## src/rtl/imem_loader_pkg.sv

```systemverilog
// kgprisc_loader_pkg: state encoding and stream framing constants for the instruction memory loader
package kgprisc_loader_pkg;
    localparam logic [2:0] HDR_LO = 3'd0;
    localparam logic [2:0] HDR_HI = 3'd1;
    localparam logic [2:0] DATA   = 3'd2;
    localparam logic [2:0] WRITE  = 3'd3;
    localparam logic [2:0] RUN    = 3'd4;
    localparam logic [2:0] ERR    = 3'd5;
    localparam int HDR_BYTES      = 2;
    localparam int BYTES_PER_WORD = 4;
endpackage

```

## src/rtl/imem_loader_if.sv

```systemverilog
// imem_loader_if: byte stream handshake plus instruction memory write port
interface imem_loader_if #(parameter int ADDR_W = 10);
    logic              in_valid;
    logic [7:0]        in_data;
    logic              in_ready;
    logic              imem_we;
    logic [ADDR_W-1:0] imem_addr;
    logic [31:0]       imem_wdata;
    modport master (output in_valid, in_data, input in_ready, imem_we, imem_addr, imem_wdata);
    modport slave  (input in_valid, in_data, output in_ready, imem_we, imem_addr, imem_wdata);
endinterface

```

## src/rtl/imem_loader_word_assembler.sv

```systemverilog
// word_assembler: packs little-endian stream bytes into a 32-bit word and flags the final byte
module word_assembler
    import kgprisc_loader_pkg::*;
(
    input  logic        clk,
    input  logic        rst,
    input  logic        clear,
    input  logic        shift,
    input  logic [7:0]  byte_in,
    output logic        complete,
    output logic [31:0] word_nxt
);
    logic [1:0]  byte_cnt;
    logic [31:0] word;

    assign complete = shift & (byte_cnt == 2'(BYTES_PER_WORD - 1));

    // current word with the incoming byte merged at its lane, so the final byte is visible the same cycle
    always_comb begin
        word_nxt = word;
        word_nxt[{byte_cnt, 3'b000} +: 8] = byte_in;
    end

    // byte lane counter wraps naturally after the fourth byte
    always_ff @(posedge clk or negedge rst) begin
        if (!rst) begin
            byte_cnt <= '0;
            word     <= '0;
        end else if (clear) begin
            byte_cnt <= '0;
            word     <= '0;
        end else if (shift) begin
            byte_cnt <= byte_cnt + 2'd1;
            word     <= word_nxt;
        end
    end
endmodule

```

## src/rtl/imem_loader.sv

```systemverilog
// imem_loader: boot loader that streams a length-prefixed program into instruction memory, then releases the core
module imem_loader
    import kgprisc_loader_pkg::*;
#(
    parameter int ADDR_W    = 10,
    parameter int MAX_WORDS = 1024
) (
    input  logic           clk,
    input  logic           rst,
    input  logic           reload,
    imem_loader_if.slave   bus,
    output logic           cpu_rst,
    output logic           done,
    output logic           err
);
    logic [2:0]      state, nxt;
    logic [15:0]     n;
    logic [ADDR_W:0] index;
    logic [15:0]     hdr;
    logic            xfer, bad, last, complete;
    logic [31:0]     word_nxt;

    assign bus.in_ready = rst & ~reload & (state == HDR_LO || state == HDR_HI || state == DATA);
    assign xfer = bus.in_valid & bus.in_ready;
    assign hdr  = {bus.in_data, n[7:0]};
    assign bad  = (hdr == 16'd0) || (32'(hdr) > 32'(MAX_WORDS));
    assign last = (16'(index) + 16'd1) == n;

    word_assembler u_asm (
        .clk      (clk),
        .rst      (rst),
        .clear    (reload),
        .shift    (xfer && state == DATA),
        .byte_in  (bus.in_data),
        .complete (complete),
        .word_nxt (word_nxt)
    );

    // next-state decode; reload overrides everything
    always_comb begin
        nxt = state;
        if (reload) nxt = HDR_LO;
        else begin
            case (state)
                HDR_LO:  nxt = xfer ? HDR_HI : HDR_LO;
                HDR_HI:  nxt = xfer ? (bad ? ERR : DATA) : HDR_HI;
                DATA:    nxt = complete ? WRITE : DATA;
                WRITE:   nxt = last ? RUN : DATA;
                default: nxt = state;
            endcase
        end
    end

    // state, header count and word index
    always_ff @(posedge clk or negedge rst) begin
        if (!rst) begin
            state <= HDR_LO;
            n     <= '0;
            index <= '0;
        end else begin
            state <= nxt;
            if (reload) begin
                n     <= '0;
                index <= '0;
            end else begin
                if (xfer && state == HDR_LO) n[7:0]  <= bus.in_data;
                if (xfer && state == HDR_HI) n[15:8] <= bus.in_data;
                if (state == WRITE) index <= index + 1'b1;
            end
        end
    end

    // Moore outputs registered from the next state; address and data hold outside WRITE
    always_ff @(posedge clk or negedge rst) begin
        if (!rst) begin
            bus.imem_we    <= 1'b0;
            bus.imem_addr  <= '0;
            bus.imem_wdata <= '0;
            cpu_rst        <= 1'b1;
            done           <= 1'b0;
            err            <= 1'b0;
        end else begin
            bus.imem_we <= nxt == WRITE;
            if (nxt == WRITE) begin
                bus.imem_addr  <= index[ADDR_W-1:0];
                bus.imem_wdata <= word_nxt;
            end
            cpu_rst <= nxt != RUN;
            done    <= nxt == RUN;
            err     <= nxt == ERR;
        end
    end
endmodule

```

## src/flat_wrapper.sv

```systemverilog
// flat-port wrapper written by rule: the top's interface ports become plain ports
module imem_loader_flat import kgprisc_loader_pkg::*;
#(
    parameter int ADDR_W    = 10,
    parameter int MAX_WORDS = 1024
)
  (clk, rst, reload, cpu_rst, done, err, bus_in_valid, bus_in_data, bus_in_ready, bus_imem_we, bus_imem_addr, bus_imem_wdata);
  imem_loader_if #(.ADDR_W(ADDR_W)) bus_i ();
  input  logic clk;
  input  logic rst;
  input  logic reload;
  output logic cpu_rst;
  output logic done;
  output logic err;
  input wire logic [$bits(bus_i.in_valid)-1:0] bus_in_valid;
  input wire logic [$bits(bus_i.in_data)-1:0] bus_in_data;
  output wire logic [$bits(bus_i.in_ready)-1:0] bus_in_ready;
  output wire logic [$bits(bus_i.imem_we)-1:0] bus_imem_we;
  output wire logic [$bits(bus_i.imem_addr)-1:0] bus_imem_addr;
  output wire logic [$bits(bus_i.imem_wdata)-1:0] bus_imem_wdata;
  assign bus_i.in_valid = bus_in_valid;
  assign bus_i.in_data = bus_in_data;
  assign bus_in_ready = bus_i.in_ready;
  assign bus_imem_we = bus_i.imem_we;
  assign bus_imem_addr = bus_i.imem_addr;
  assign bus_imem_wdata = bus_i.imem_wdata;
  imem_loader #(.ADDR_W(ADDR_W), .MAX_WORDS(MAX_WORDS)) u_core (.clk(clk), .rst(rst), .reload(reload), .bus(bus_i), .cpu_rst(cpu_rst), .done(done), .err(err));
endmodule
```

## config.mk

```make
export PLATFORM = asap7
export DESIGN_NAME = imem_loader_flat
export DESIGN_NICKNAME = d
export VERILOG_FILES = /design/src/rtl/imem_loader_pkg.sv /design/src/rtl/imem_loader_if.sv /design/src/rtl/imem_loader_word_assembler.sv /design/src/rtl/imem_loader.sv /design/src/flat_wrapper.sv
export SDC_FILE = /design/constraint.sdc
export NUM_CORES = 1
export LEC_CHECK = 0
export BUFFER_PORTS_ARGS = -buffer_cell BUFx4_ASAP7_75t_R
export CAP_MARGIN = 10
export CORE_MARGIN = 1
export CORE_UTILIZATION = 40
export CORNER = BC
export CTS_CLUSTER_SIZE = 14
export DETAILED_ROUTE_END_ITERATION = 7
export SYNTH_ARGS = -nofsm -noshare
export SYNTH_HDL_FRONTEND = slang
export SYNTH_SLANG_ARGS = --single-unit
```

## constraint.sdc

```tcl
# times in ps, capacitances in fF
create_clock -name clk -period 310 [get_ports clk]
set_clock_uncertainty 15 [all_clocks]
set_input_delay 46.5 -clock clk [delete_from_list [all_inputs] [get_ports clk]]
set_output_delay 46.5 -clock clk [all_outputs]
set_load 2 [all_outputs]
```

---- Yosys cells after proc, flatten, opt, wreduce, memory -nomap -nowiden ----
Index checks and enable logic that the tools add are counted.
cells by class
  add/sub/neg operators ................... 4
  order comparisons ....................... 1
  eq/ne operators ......................... 9
  shifts and indexed selects .............. 2
  multiplexer cells ....................... 17
  bitwise gates (word level) .............. 5
  reductions and logical operators ........ 12
operators with widths
  kind                                                                               count
  32-bit 2-to-1 mux                                                                  2
  32-bit bitwise mux                                                                 1
  8-bit by 7-bit variable shift with 32-bit output, first input constant             1
  8-bit by 7-bit variable part select with 32-bit output                             1
  11-bit 2-to-1 mux                                                                  2
  16-bit equality test                                                               1
  16-bit by 11-bit greater-than comparator with 1-bit output, second input constant  1
  16-bit logical NOT                                                                 1
  16-bit 2-to-1 mux                                                                  1
  8-bit 2-to-1 mux                                                                   2
  11-bit by 1-bit adder with 12-bit output, second input constant                    1
  3-bit 2-to-1 mux                                                                   4
  3-bit case mux with 4 select lines                                                 1
  11-bit by 1-bit adder with 11-bit output, second input constant                    1
  3-bit by 2-bit equality test with 1-bit output, second input constant              3
  2-bit nonzero test                                                                 4
  5-bit negator with 7-bit output                                                    1
  3-bit equality test, second input constant                                         2
  1-bit bitwise AND                                                                  4
  2-bit 2-to-1 mux                                                                   2
  3-bit by 1-bit equality test with 1-bit output, second input constant              1
  1-bit logical AND                                                                  3
  3-bit logical NOT                                                                  1
  1-bit logical OR                                                                   3
  other kinds (5)                                                                    6
storage, ports and cells
  flip-flop bits (word level) ............. 110
  input port bits ......................... 12
  output and inout port bits .............. 47
  logic and storage cells ................. 62

---- Depth between registers and ports, before layout ----
Gate-level depths: netlist (run 1).
  word-level depth ........................ 11
  depth in mapped cells ................... 9

---- Cells and area by module ----
From an unflattened synthesis (run 1), not the netlist that was laid out.
second synthesis, totals
  cell total of the unflattened synthesis .. 660
  area total of the unflattened synthesis .. 93.239 um^2
modules (own cells, without submodules)
  module          times used  cells an instance  area an instance (um^2)  sequential area each (um^2)
  imem_loader     1           413                60.405                   28.810
  word_assembler  1           247                32.834                   12.889

---- Worst setup path after synthesis (run 1) ----
OpenSTA, ideal clock, no wires.
  kind .................................... reg2reg
  start ................................... register u_core.index[0]
  end ..................................... register u_core.done
  library setup time ...................... 15.1 ps
  arrival time ............................ 276.9 ps
  path slack .............................. 3.0 ps
  cell stages (with the launch flop) ...... 9
  buffers on the path ..................... 1
  period minus slack after synthesis ...... 307.0 ps
  cell sequence ........................... DFFASRHQNx1 BUFx6f OR5x1 OR5x1 XNOR2x1 OR5x1 OR5x1 NAND2x1 AND5x1
between the ends
  longest elaborated chain between the ends .. 6
ends and longest elaborated chain
  element                                   RTL line           RTL
  start, declared                           imem_loader.sv:18  logic [ADDR_W:0] index;
  start signal, assigned                    imem_loader.sv:68  if (state == WRITE) index <= index + 1'b1;
  11-bit by 1-bit adder with 12-bit output  imem_loader.sv:27  assign last = (16'(index) + 16'd1) == n;
  16-bit equality test                      imem_loader.sv:27
  3-bit 2-to-1 mux                          imem_loader.sv:48  WRITE: nxt = last ? RUN : DATA;
  3-bit case mux with 4 select lines        imem_loader.sv:44  case (state)
  3-bit 2-to-1 mux                          imem_loader.sv:42  if (reload) nxt = HDR_LO;
  3-bit equality test                       imem_loader.sv:89  done <= nxt == RUN;
  end signal, assigned                      imem_loader.sv:80  done <= 1'b0;
  end signal, assigned                      imem_loader.sv:89
  end, declared                             imem_loader.sv:13  output logic done,
Every way passes these cells.
A chain may end at the register's enable or synchronous reset.

---- Worst setup path in the final report (run 1) ----
Ends and elaborated chain as after synthesis.

==> summary.md, run 1 <==
• result of the run: finished, final reports clean
• required time at the worst-slack endpoint: 331 ps
• Tcrit/Tclk final: 93.4%
• portion of synthesized cell area occupied by the leading cell type: 53.8%
• setup repair bufs after CTS: 0
• total power per unit cell area: 7700 nW/um2
• RSZ-0062 raised after global routing: false
• most used standard cells in the synthesized netlist: DFFASRHQNx1_ASAP7_75t_R (102), INVx1_ASAP7_75t_R (93), OA21x2_ASAP7_75t_R (45)
• antenna-violating nets left: 0
• post-synthesis to final-layout area growth: 21.0%
• M4 layer wire length in the routed design: 96 um
• sequential group share of total power: 41.6%
• CTS tree: built
• routed length on M3: 747 um
• worst vdd ir: 3.12 mV
• Inserted Clock Buffers: 9
• Levels on crit path: 7
• first-pass GRT wire length: 2330 um
• crit path kind: reg -> reg
• instance count of the mapped netlist: 471
• internal power: 454 uW
• routability congestion estimate: 0.556
• max incr delay on CP: 45 ps
• Hold Path Stages: 2
• cell with the largest stage delay on the worst path: DFFASRHQNx1_ASAP7_75t_R
• worst hold path type: in -> reg
• Crit Path Max Fanout: 3
• number of diodes added for antenna fixing: 0
• Top-Level Pins: 59
• Crit path top cell by count: OR5x1_ASAP7_75t_R
• Startpoint Class: register
• max capacitance violation total: 0
• All-Layer GR Usage: 7.59%
• biggest area consumer among synthesized cells: DFFASRHQNx1_ASAP7_75t_R
• least setup slack across all paths after layout: 20.5 ps
• average detailed-routed wire length per instance: 1.99 um
• f_max: 3.45 GHz
• Worst Hold Margin: 3.94 ps
• DRC violations left: 0
• H-tree lvl count: 3
• HPWL after DPL: 1020 um
• share of post-route cells with drive strength above 1: 28.7%
• final hold violation count: 0
• Buf+Inv Stages, Crit Path: 0
• clock tree buffer depth: 2
• synth unique cells: 28
• clock insertion delay at the later pin of the skew report: 50 ps
• count of input and output buffers: 58
• Initial Util: 40.7%
• via count of the first global-routing pass: 4528
• post-layout net count: 645
• LEAKAGE: 43.2 nW
• Setup WS pre-CTS: 22.9 ps
• aggregate routed wire length: 1460 um
• Core Util, Final: 49.3%
• most used standard cell by instance count after synthesis: DFFASRHQNx1_ASAP7_75t_R
• setup TNS after final layout: 0 ps
• Slew Limit Fails: 0
• Period minus WS final: 289 ps
• synthesis-stage register bit count: 102
• Max-Slew Margin vs Limit: 44.7%
• portion of the post-synthesis area used by sequential elements: 53.8%
• root buffer cell: BUFx4_ASAP7_75t_R
• placeable core area: 176 um2
• total of endpoints with negative setup slack in the final report: 0
• DRT iter0 DRCs: 110
• Clock Pin Slew Worst Setup and Hold Paths: 22 ps
• async set or reset register ratio after synthesis: 100%
• slew at the pin with the worst max-slew slack: 177 ps
• number of sinks driven by the clock tree: 102
• die outline height: 15.4 um
• total congestion overflow: 0
• Die X-Extent: 15.4 um
• part of the power in combinational logic: 9.4%
• Top Family by Delay on Critical Path: simple AND/OR/NAND/NOR gates
• Switch Pwr: 215 uW
• mean instance size in the synthesized netlist: 0.153 um2
• vias per inst: 6.58
• first-pass detailed-route iteration total: 4
• critical path endpoint category: register
• Arrival @ worst endpoint: 311 ps
• net switching fraction of the power: 32.2%
• Yosys warnings: 1
• Mapped Area: 71.8 um2
• total via count after detailed routing: 4840
• post-route M2 wirelength: 574 um
• Worst R2R Path Depth: 7
• row count: 49
• pin count of the biggest net entering global routing: 96
• worst-path cell chain: OR5x1 -> OR5x1 -> XNOR2x1 -> OR5x1 -> OR5x1 -> NAND2x1 -> AND5x1
• share of power burned in the clock network: 49.0%
• Synth Flop Type: DFFASRHQNx1_ASAP7_75t_R
• synth top area cells: DFFASRHQNx1_ASAP7_75t_R (54%), OA21x2_ASAP7_75t_R (6.4%), AO22x1_ASAP7_75t_R (5.8%)
• full die area: 237 um2
## worst paths after layout
check                                 startpoint                         to  slack, ps
min                                       reload            u_core.index[8]          4
min in group asynchronous                    rst   u_core.bus.imem_wdata[8]         14
max in group asynchronous                    rst  u_core.bus.imem_wdata[29]        207
max                              u_core.index[0]                u_core.done         21
max reg2reg                      u_core.index[0]                u_core.done         21
min reg2reg                u_core.u_asm.word[15]      u_core.u_asm.word[15]         31
## layer usage
| layer | vias up | GRT usage, % | share of wire [%] |
|---|---|---|---|
| M7 | - | 0 | 0 |
| M6 | 0 | 0 | 0 |
| M2 | 2769 | 17.4 | 39 |
| M3 | 229 | 15.7 | 51 |
| M5 | 0 | 2.49 | 2.9 |
| M4 | 49 | 1.55 | 6.6 |
| M1 | 1793 | - | - |
## worst register-to-register path, stage by stage (launching register included)
cell	delay, ps
DFFASRHQNx1_ASAP7_75t_R	45
OR5x1_ASAP7_75t_R	38
OR5x1_ASAP7_75t_R	44
XNOR2x1_ASAP7_75t_R	19
OR5x1_ASAP7_75t_R	32
OR5x1_ASAP7_75t_R	39
NAND2x1_ASAP7_75t_R	14
AND5x1_ASAP7_75t_R	31
## metrics by stage
stage	total power, mW	area [um2]	std cells
after floorplan	0.325	76.3	572
after global placement	0.349	84.5	718
after detailed placement	0.350	84.5	718
after CTS	0.674	87.0	736
after global routing	0.691	87.0	736
final	0.669	87.0	736
## flip-flops by register name, indices dropped and copies added, names as in the netlist
register / count
u_core.cpu_rst: 1
u_core.done: 1
u_core.bus.imem_we: 1
u_core.bus.imem_addr: 10
u_core.n: 16
u_core.u_asm.word: 24
u_core.index: 11
u_core.err: 1
u_core.u_asm.byte_cnt: 2
u_core.state: 3
u_core.bus.imem_wdata: 32
## cell type report
cell class,count,area (um2)
Tap cell,98,2.86
Clock buffer,14,1.87
Tie cell,102,4.46
Fill cell,930,89.5
Sequential cell,102,38.7
Timing Repair Buffer,76,7.52
Inverter,93,4.07
Clock inverter,2,0.423
Multi-Input combinational cell,249,27.1
## cells in the final DEF (no fill, tap or decap), types with 7 or more instances in the layout
cell                     count
AO21x1_ASAP7_75t_R           7
OR4x1_ASAP7_75t_R           25
OR3x1_ASAP7_75t_R           25
NAND2x1_ASAP7_75t_R         25
AND2x2_ASAP7_75t_R           7
OR2x2_ASAP7_75t_R            8
BUFx4_ASAP7_75t_R           67
XNOR2x2_ASAP7_75t_R         10
TIEHIx1_ASAP7_75t_R        102
XOR2x2_ASAP7_75t_R          11
BUFx3_ASAP7_75t_R           15
OA211x2_ASAP7_75t_R         10
DFFASRHQNx1_ASAP7_75t_R    102
OA21x2_ASAP7_75t_R          45
INVx1_ASAP7_75t_R           93
AND3x1_ASAP7_75t_R          12
AO22x1_ASAP7_75t_R          32
## what timing repair did
item | CTS | global route
endpoints found under the hold margin | 7 | 0
gates resized for setup | 0 | 0
hold buffers | 2 | 0
## power by group through the flow
stage / Combinational, mW / Sequential (mW) / Clock [mW]
after floorplan: 0.0391 / 0.286 / 0
after global placement: 0.0617 / 0.288 / 0
after detailed placement: 0.0623 / 0.287 / 0
after CTS: 0.0630 / 0.278 / 0.332
after global routing: 0.0671 / 0.278 / 0.345
final: 0.0631 / 0.278 / 0.328
## kinds of logic after synthesis
group / after synthesis / share of synthesized area (%)
compound gates: 102 / 16.1
xor+xnor: 22 / 4.93
buf+inv: 119 / 8.40
flops: 102 / 53.8
other cells: 1 / 0.0609
simple gates: 125 / 16.6
Power figures use the tool's default switching activity.
==> run 2: changes to the inputs <==
Settings changed: ABC_AREA set to 1.
==> summary.md, run 2 <==
• H-tree lvl count: 3, unchanged
• aggregate routed wire length: 1770 um, +21%
• RSZ-0062 raised after global routing: false
• critical path endpoint category: register
• worst hold path type: in -> reg
• Yosys warnings: 1, unchanged
• clock insertion delay at the later pin of the skew report: 53 ps, +3 ps
• first-pass detailed-route iteration total: 3, -1
• biggest area consumer among synthesized cells: DFFASRHQNx1_ASAP7_75t_R
• pin count of the biggest net entering global routing: 111, +16%
• synthesis-stage register bit count: 110, +7.8%
• slew at the pin with the worst max-slew slack: 227 ps, +49.9 ps
• average detailed-routed wire length per instance: 1.96 um, -1.3%
• total congestion overflow: 0, unchanged
• number of diodes added for antenna fixing: 0, unchanged
• Tcrit/Tclk final: 92.8%, -0.55 points
• synth top area cells: DFFASRHQNx1_ASAP7_75t_R (48%), AO21x1_ASAP7_75t_R (9.9%), AND3x1_ASAP7_75t_R (6.7%)
• Gates resized, CTS repair: 0, unchanged
• crit path kind: reg -> reg
• die outline height: 16.8 um, +9.0%
• setup TNS after final layout: 0 ps, unchanged
• CTS tree: built
• Largest regs: u_core.bus.imem_wdata (32), u_core.u_asm.word (32), u_core.n (16)
• Slew Limit Fails: 0, unchanged
• HPWL after DPL: 1270 um, +24%
• Hold Path Stages: 2, unchanged
• synth unique cells: 34, +21%
• root buffer cell: BUFx4_ASAP7_75t_R
• Core Util, Final: 46.9%, -2.4 points
• post-synthesis to final-layout area growth: 15.2%
• least setup slack across all paths after layout: 22.2 ps, +1.71 ps
• result of the run: finished, final reports clean
• Initial Util: 40.7%, about the same
• Max-Slew Margin vs Limit: 29.1%, -16 points
• clock tree buffer depth: 2, unchanged
• post-layout net count: 802, +24%
• sequential group share of total power: 43.9%, +2.3 points
• portion of the post-synthesis area used by sequential elements: 47.7%, -6.2 points
• setup repair bufs after CTS: 0, unchanged
• total power after layout: 698 uW, +4.3%
• Crit Path Max Fanout: 38, +35
• max capacitance violation total: 0, unchanged
• Top-Level Pins: 59, unchanged
• most common library cell in the layout ignoring fill and taps: INVx1_ASAP7_75t_R
• Mapped Area: 87.5 um2, +22%
• most used standard cell by instance count after synthesis: INVx1_ASAP7_75t_R
• Setup WS pre-CTS: 24.5 ps, +1.60 ps
• via count of the first global-routing pass: 5559, +23%
• Synth Flop Type: DFFASRHQNx1_ASAP7_75t_R
• count of input and output buffers: 58, unchanged
• Clock Pin Slew Worst Setup and Hold Paths: 23 ps, about the same
• routability congestion estimate: 0.562, +0.99%
• most used standard cells in the synthesized netlist: INVx1_ASAP7_75t_R (134), DFFASRHQNx1_ASAP7_75t_R (110), AO21x1_ASAP7_75t_R (99)
• part of the power in combinational logic: 12.5%, +3.1 points
• row count: 54, +10%
• net switching fraction of the power: 34.5%, +2.4 points
• internal power: 457 uW, +0.68%
• DRT iter0 DRCs: 125, +14%
• share of power burned in the clock network: 43.6%, -5.4 points
• antenna-violating nets left: 0, unchanged
• All-Layer GR Usage: 7.69%, +0.096 points
• first-pass GRT wire length: 2840 um, +22%
• share of post-route cells with drive strength above 1: 16.0%, -13 points
• worst vdd ir: 2.26 mV, -27%
• internal reg-to-reg setup slack: 22 ps, +2 ps
• async set or reset register ratio after synthesis: 100%, unchanged
• total power per unit cell area: 6920 nW/um2, -10%
• mean instance size in the synthesized netlist: 0.138 um2, -9.5%
• Worst Hold Margin: 4.52 ps, +0.576 ps
• vias per inst: 6.81, +3.5%
• full die area: 282 um2, +19%
• Die X-Extent: 16.8 um, +9.0%
• total via count after detailed routing: 6141, +27%
• final hold violation count: 0, unchanged
• top library cells by usage in the layout, fill and taps aside: INVx1_ASAP7_75t_R (134), DFFASRHQNx1_ASAP7_75t_R (110), TIEHIx1_ASAP7_75t_R (110)
• f_max: 3.47 GHz, +0.59%
• instance count of the mapped netlist: 634, +35%
• LEAKAGE: 49.8 nW, +15%
• total of endpoints with negative setup slack in the final report: 0, unchanged
• number of filler cells placed in the layout: 1152, +24%
• Worst R2R Path Depth: 8, +1
• required time at the worst-slack endpoint: 341 ps, +10 ps
• portion of synthesized cell area occupied by the leading cell type: 47.7%, -6.2 points
• Arrival @ worst endpoint: 319 ps, +8 ps
• Inserted Clock Buffers: 9, unchanged
• Switch Pwr: 241 uW, +12%
• Startpoint Class: register
• DRC violations left: 0, unchanged
• number of sinks driven by the clock tree: 110, +7.8%
• placeable core area: 215 um2, +22%
• Period minus WS final: 288 ps, -1.71 ps
-- run 2: through the flow --
stage / cell area (um2) / instances
floorplan: 92.3 / 743
detailed placement: 99.0 / 886
global placement: 99.0 / 886
global route: 101 / 902
finish: 101 / 902
CTS: 101 / 901
-- run 2: cell families after synthesis --
family | Yosys count | share of synthesized area, %
AOI/OAI and AO/OA | 166 | 18.9
xor gates and xnor gates | 8 | 1.50
buffers and inverters | 172 | 11.0
DFF | 110 | 47.7
other | 1 | 0.0500
and+or+nand+nor | 177 | 20.9
-- run 2: layer usage --
layer  vias to the layer above  track usage, %  wire length, um
M7                           -               0                0
M6                           0               0                0
M5                           2            1.97               37
M4                          35            2.00              145
M3                         334            14.2              823
M2                        3501            19.7              760
M1                        2269               -                -
-- run 2: critical path, cell delays in order (launching register included) --
cell                     delay (ps)
DFFASRHQNx1_ASAP7_75t_R          61
NOR2x2_ASAP7_75t_R               19
INVx1_ASAP7_75t_R                 9
AND4x1_ASAP7_75t_R               29
AND3x4_ASAP7_75t_R               23
BUFx3_ASAP7_75t_R                32
AND2x4_ASAP7_75t_R               21
NOR2x2_ASAP7_75t_R               29
AO32x1_ASAP7_75t_R               37
-- run 2: what timing repair did --
item / CTS / global route
hold endpoints to repair: 0 / 8
endpoints found under the setup margin: 0 / 0
hold buffers: 0 / 1
-- run 2: power groups by stage --
stage | clock [mW] | combinational (mW) | sequential [mW]
3_3_place_gp | 0 | 0.0862 | 0.317
2_1_floorplan | 0 | 0.0651 | 0.316
4_1_cts | 0.309 | 0.0867 | 0.307
5_1_grt | 0.322 | 0.0927 | 0.307
3_5_place_dp | 0 | 0.0865 | 0.317
6_report | 0.304 | 0.0874 | 0.307
-- run 2: path summary, 6_finish.rpt --
path | endpoint | startpoint
max | u_core.u_asm.word[15] | u_core.state[0]
min | u_core.state[2] | reload
max reg2reg | u_core.u_asm.word[15] | u_core.state[0]
min reg2reg | u_core.index[6] | u_core.index[6]
max in group asynchronous | u_core.bus.imem_wdata[9] | rst
min in group asynchronous | u_core.state[1] | rst
-- run 2: cell type report --
cell class / instances / area (um2) / share of cell area, %
clock inverters: 2 / 0.175 / 0.174
flip-flops and latches: 110 / 41.7 / 41.4
clock buffers: 13 / 1.57 / 1.56
repair buffers: 70 / 7.07 / 7.01
multi-input cells: 351 / 36.1 / 35.8
tie cells: 110 / 4.81 / 4.77
inverters: 138 / 6.21 / 6.16
well taps: 108 / 3.15 / 3.12
==> run 3: changes to the inputs <==
--- a/config.mk
+++ b/config.mk
@@ -10,2 +10,3 @@
 export CAP_MARGIN = 10
+export CORE_ASPECT_RATIO = 0.6
 export CORE_MARGIN = 1
==> constraint.sdc (replaced) <==
# times in ps, capacitances in fF
create_clock -name clk -period 310 [get_ports clk]
set_clock_uncertainty 15 [all_clocks]
set_input_delay 31 -clock clk [delete_from_list [all_inputs] [get_ports clk]]
set_output_delay 31 -clock clk [all_outputs]
set_load 2 [all_outputs]
==> summary.md, run 3 (synthesis results as in run 2) <==
• result of the run: finished, final reports clean
• LEAKAGE: 50.4 nW, +1.3%
• total power per unit cell area: 7080 nW/um2, +2.2%
• clock insertion delay at the later pin of the skew report: 51 ps, -2 ps
• routed length on M3: 776 um, -5.7%
• number of sinks driven by the clock tree: 110, unchanged
• first-pass detailed-route iteration total: 3, unchanged
• routability congestion estimate: 0.565, +0.64%
• required time at the worst-slack endpoint: 341 ps, about the same
• row count: 42, -22%
• aggregate routed wire length: 1880 um, +6.3%
• Top-Level Pins: 59, unchanged
• Clock Pin Slew Worst Setup and Hold Paths: 23 ps, about the same
• Crit Path Max Fanout: 41, +7.9%
• Period minus WS final: 296 ps, +8.70 ps
• post-route M2 wirelength: 845 um, +11%
• worst hold path type: in -> reg
• final hold violation count: 0, unchanged
• M4 layer wire length in the routed design: 227 um, +57%
• Arrival @ worst endpoint: 327 ps, +9 ps
• crit path kind: reg -> reg
• Largest regs: u_core.bus.imem_wdata (32), u_core.u_asm.word (32), u_core.n (16)
• Setup WS pre-CTS: 24.6 ps, +0.115 ps
• clock tree buffer depth: 2, unchanged
• Startpoint Class: register
• Tcrit/Tclk final: 95.6%, +2.8 points
• Initial Util: 40.5%, -0.23 points
• worst vdd ir: 3.21 mV, +42%
• number of filler cells placed in the layout: 1125, -2.3%
• placed instance area: 98.5 um2, -0.53%
• cell with the largest stage delay on the worst path: DFFASRHQNx1_ASAP7_75t_R
• DRC violations left: 0, unchanged
• Crit path top cell by count: AND3x4_ASAP7_75t_R
• total congestion overflow: 0, unchanged
• total of endpoints with negative setup slack in the final report: 0, unchanged
• H-tree lvl count: 3, unchanged
• RSZ-0062 raised after global routing: false
• Buf+Inv Stages, Crit Path: 2, unchanged
• most common library cell in the layout ignoring fill and taps: INVx1_ASAP7_75t_R
• slew at the pin with the worst max-slew slack: 172 ps, -55.3 ps
• Slew Limit Fails: 0, unchanged
• count of input and output buffers: 58, unchanged
• vias per inst: 7.11, +4.5%
• max incr delay on CP: 61 ps, about the same
• final instance area: 101 um2, +0.20%
• Worst Hold Margin: 5.60 ps, +1.09 ps
• first-pass GRT wire length: 2950 um, +4.2%
• number of diodes added for antenna fixing: 0, unchanged
• via count of the first global-routing pass: 5556, -0.054%
• All-Layer GR Usage: 8.21%, +0.52 points
• Max-Slew Margin vs Limit: 46.4%, +17 points
• setup TNS after final layout: 0 ps, unchanged
• Top Family by Delay on Critical Path: simple AND/OR/NAND/NOR gates
• critical path endpoint category: register
• antenna-violating nets left: 0, unchanged
• CTS tree: built
• DRT iter0 DRCs: 136, +8.8%
• Gates resized, CTS repair: 0, unchanged
• total power after layout: 715 uW, +2.5%
• least setup slack across all paths after layout: 13.5 ps, -8.70 ps
• worst-path cell chain: NOR2x2 -> INVx1 -> AND4x1 -> AND3x4 -> AND3x4 -> AND2x4 -> INVx3 -> AO21x1
• average detailed-routed wire length per instance: 2.11 um, +7.9%
• die outline height: 13.5 um, -20%
• total via count after detailed routing: 6324, +3.0%
• full die area: 284 um2, +0.69%
• max capacitance violation total: 0, unchanged
• f_max: 3.37 GHz, -2.9%
• pin count of the biggest net entering global routing: 85, -23%
• top library cells by usage in the layout, fill and taps aside: INVx1_ASAP7_75t_R (134), DFFASRHQNx1_ASAP7_75t_R (110), TIEHIx1_ASAP7_75t_R (110)
• root buffer cell: BUFx4_ASAP7_75t_R
• top metal layer carrying routed signals: M5
• share of post-route cells with drive strength above 1: 17.1%, +1.1 points
• post-layout net count: 812, +1.2%
• Die X-Extent: 21.1 um, +26%
• HPWL after DPL: 1400 um, +11%
• placeable core area: 216 um2, +0.57%
• post-synthesis to final-layout area growth: 15.5%
• Inserted Clock Buffers: 9, unchanged
run 3: power breakdown:
part / leakage [nW] / total, mW / switching, mW / internal (mW)
registers: 11.0 / 0.307 / 0.00591 / 0.301
clock network: 1.51 / 0.318 / 0.175 / 0.142
logic: 37.9 / 0.0911 / 0.0619 / 0.0292
total: 50.4 / 0.715 / 0.243 / 0.472
run 3: metal layers:
layer	up-vias	global-route usage [%]
M1	2290	-
M2	3533	22.3
M3	462	13.5
M4	39	3.38
M5	0	1.31
M6	0	0
M7	-	0
run 3: worst paths after layout:
path,cells after the start,from,slack [ps],end
max,8,u_core.state[0],14,u_core.bus.imem_wdata[28]
min,3,bus_in_data[7],6,u_core.u_asm.word[31]
max reg2reg,8,u_core.state[0],14,u_core.bus.imem_wdata[28]
min reg2reg,2,u_core.u_asm.word[16],31,u_core.u_asm.word[16]
max in group asynchronous,5,rst,140,u_core.cpu_rst
min in group asynchronous,4,rst,11,u_core.bus.imem_wdata[9]
run 3: stage by stage:
| step | cells | utilization, % |
|---|---|---|
| global route | 889 | 46.7 |
| floorplan | 743 | - |
| global placement | 864 | 45.6 |
| finish | 889 | 46.7 |
| detailed placement | 864 | 45.6 |
| CTS | 888 | 46.7 |
run 3: worst min-delay path, cell delays in order:
cell and delay, ps:
BUFx4_ASAP7_75t_R 17, AO21x1_ASAP7_75t_R 18, AO32x1_ASAP7_75t_R 19
run 3: area by class of cell:
| cell class | instances | area, um2 | area share, % |
|---|---|---|---|
| Sequential cell | 110 | 41.7 | 41.3 |
| Multi-Input combinational cell | 351 | 36.1 | 35.8 |
| Timing Repair Buffer | 80 | 7.83 | 7.75 |
| Inverter | 138 | 6.21 | 6.15 |
| Tie cell | 110 | 4.81 | 4.76 |
| Tap cell | 84 | 2.45 | 2.42 |
| Clock buffer | 14 | 1.75 | 1.73 |
| Clock inverter | 2 | 0.146 | 0.144 |
run 3: timing repair:
action	CTS	global route
setup buffers	0	0
hold buffers	8	1
endpoints found under the setup margin	0	0
hold endpoints to repair	43	1
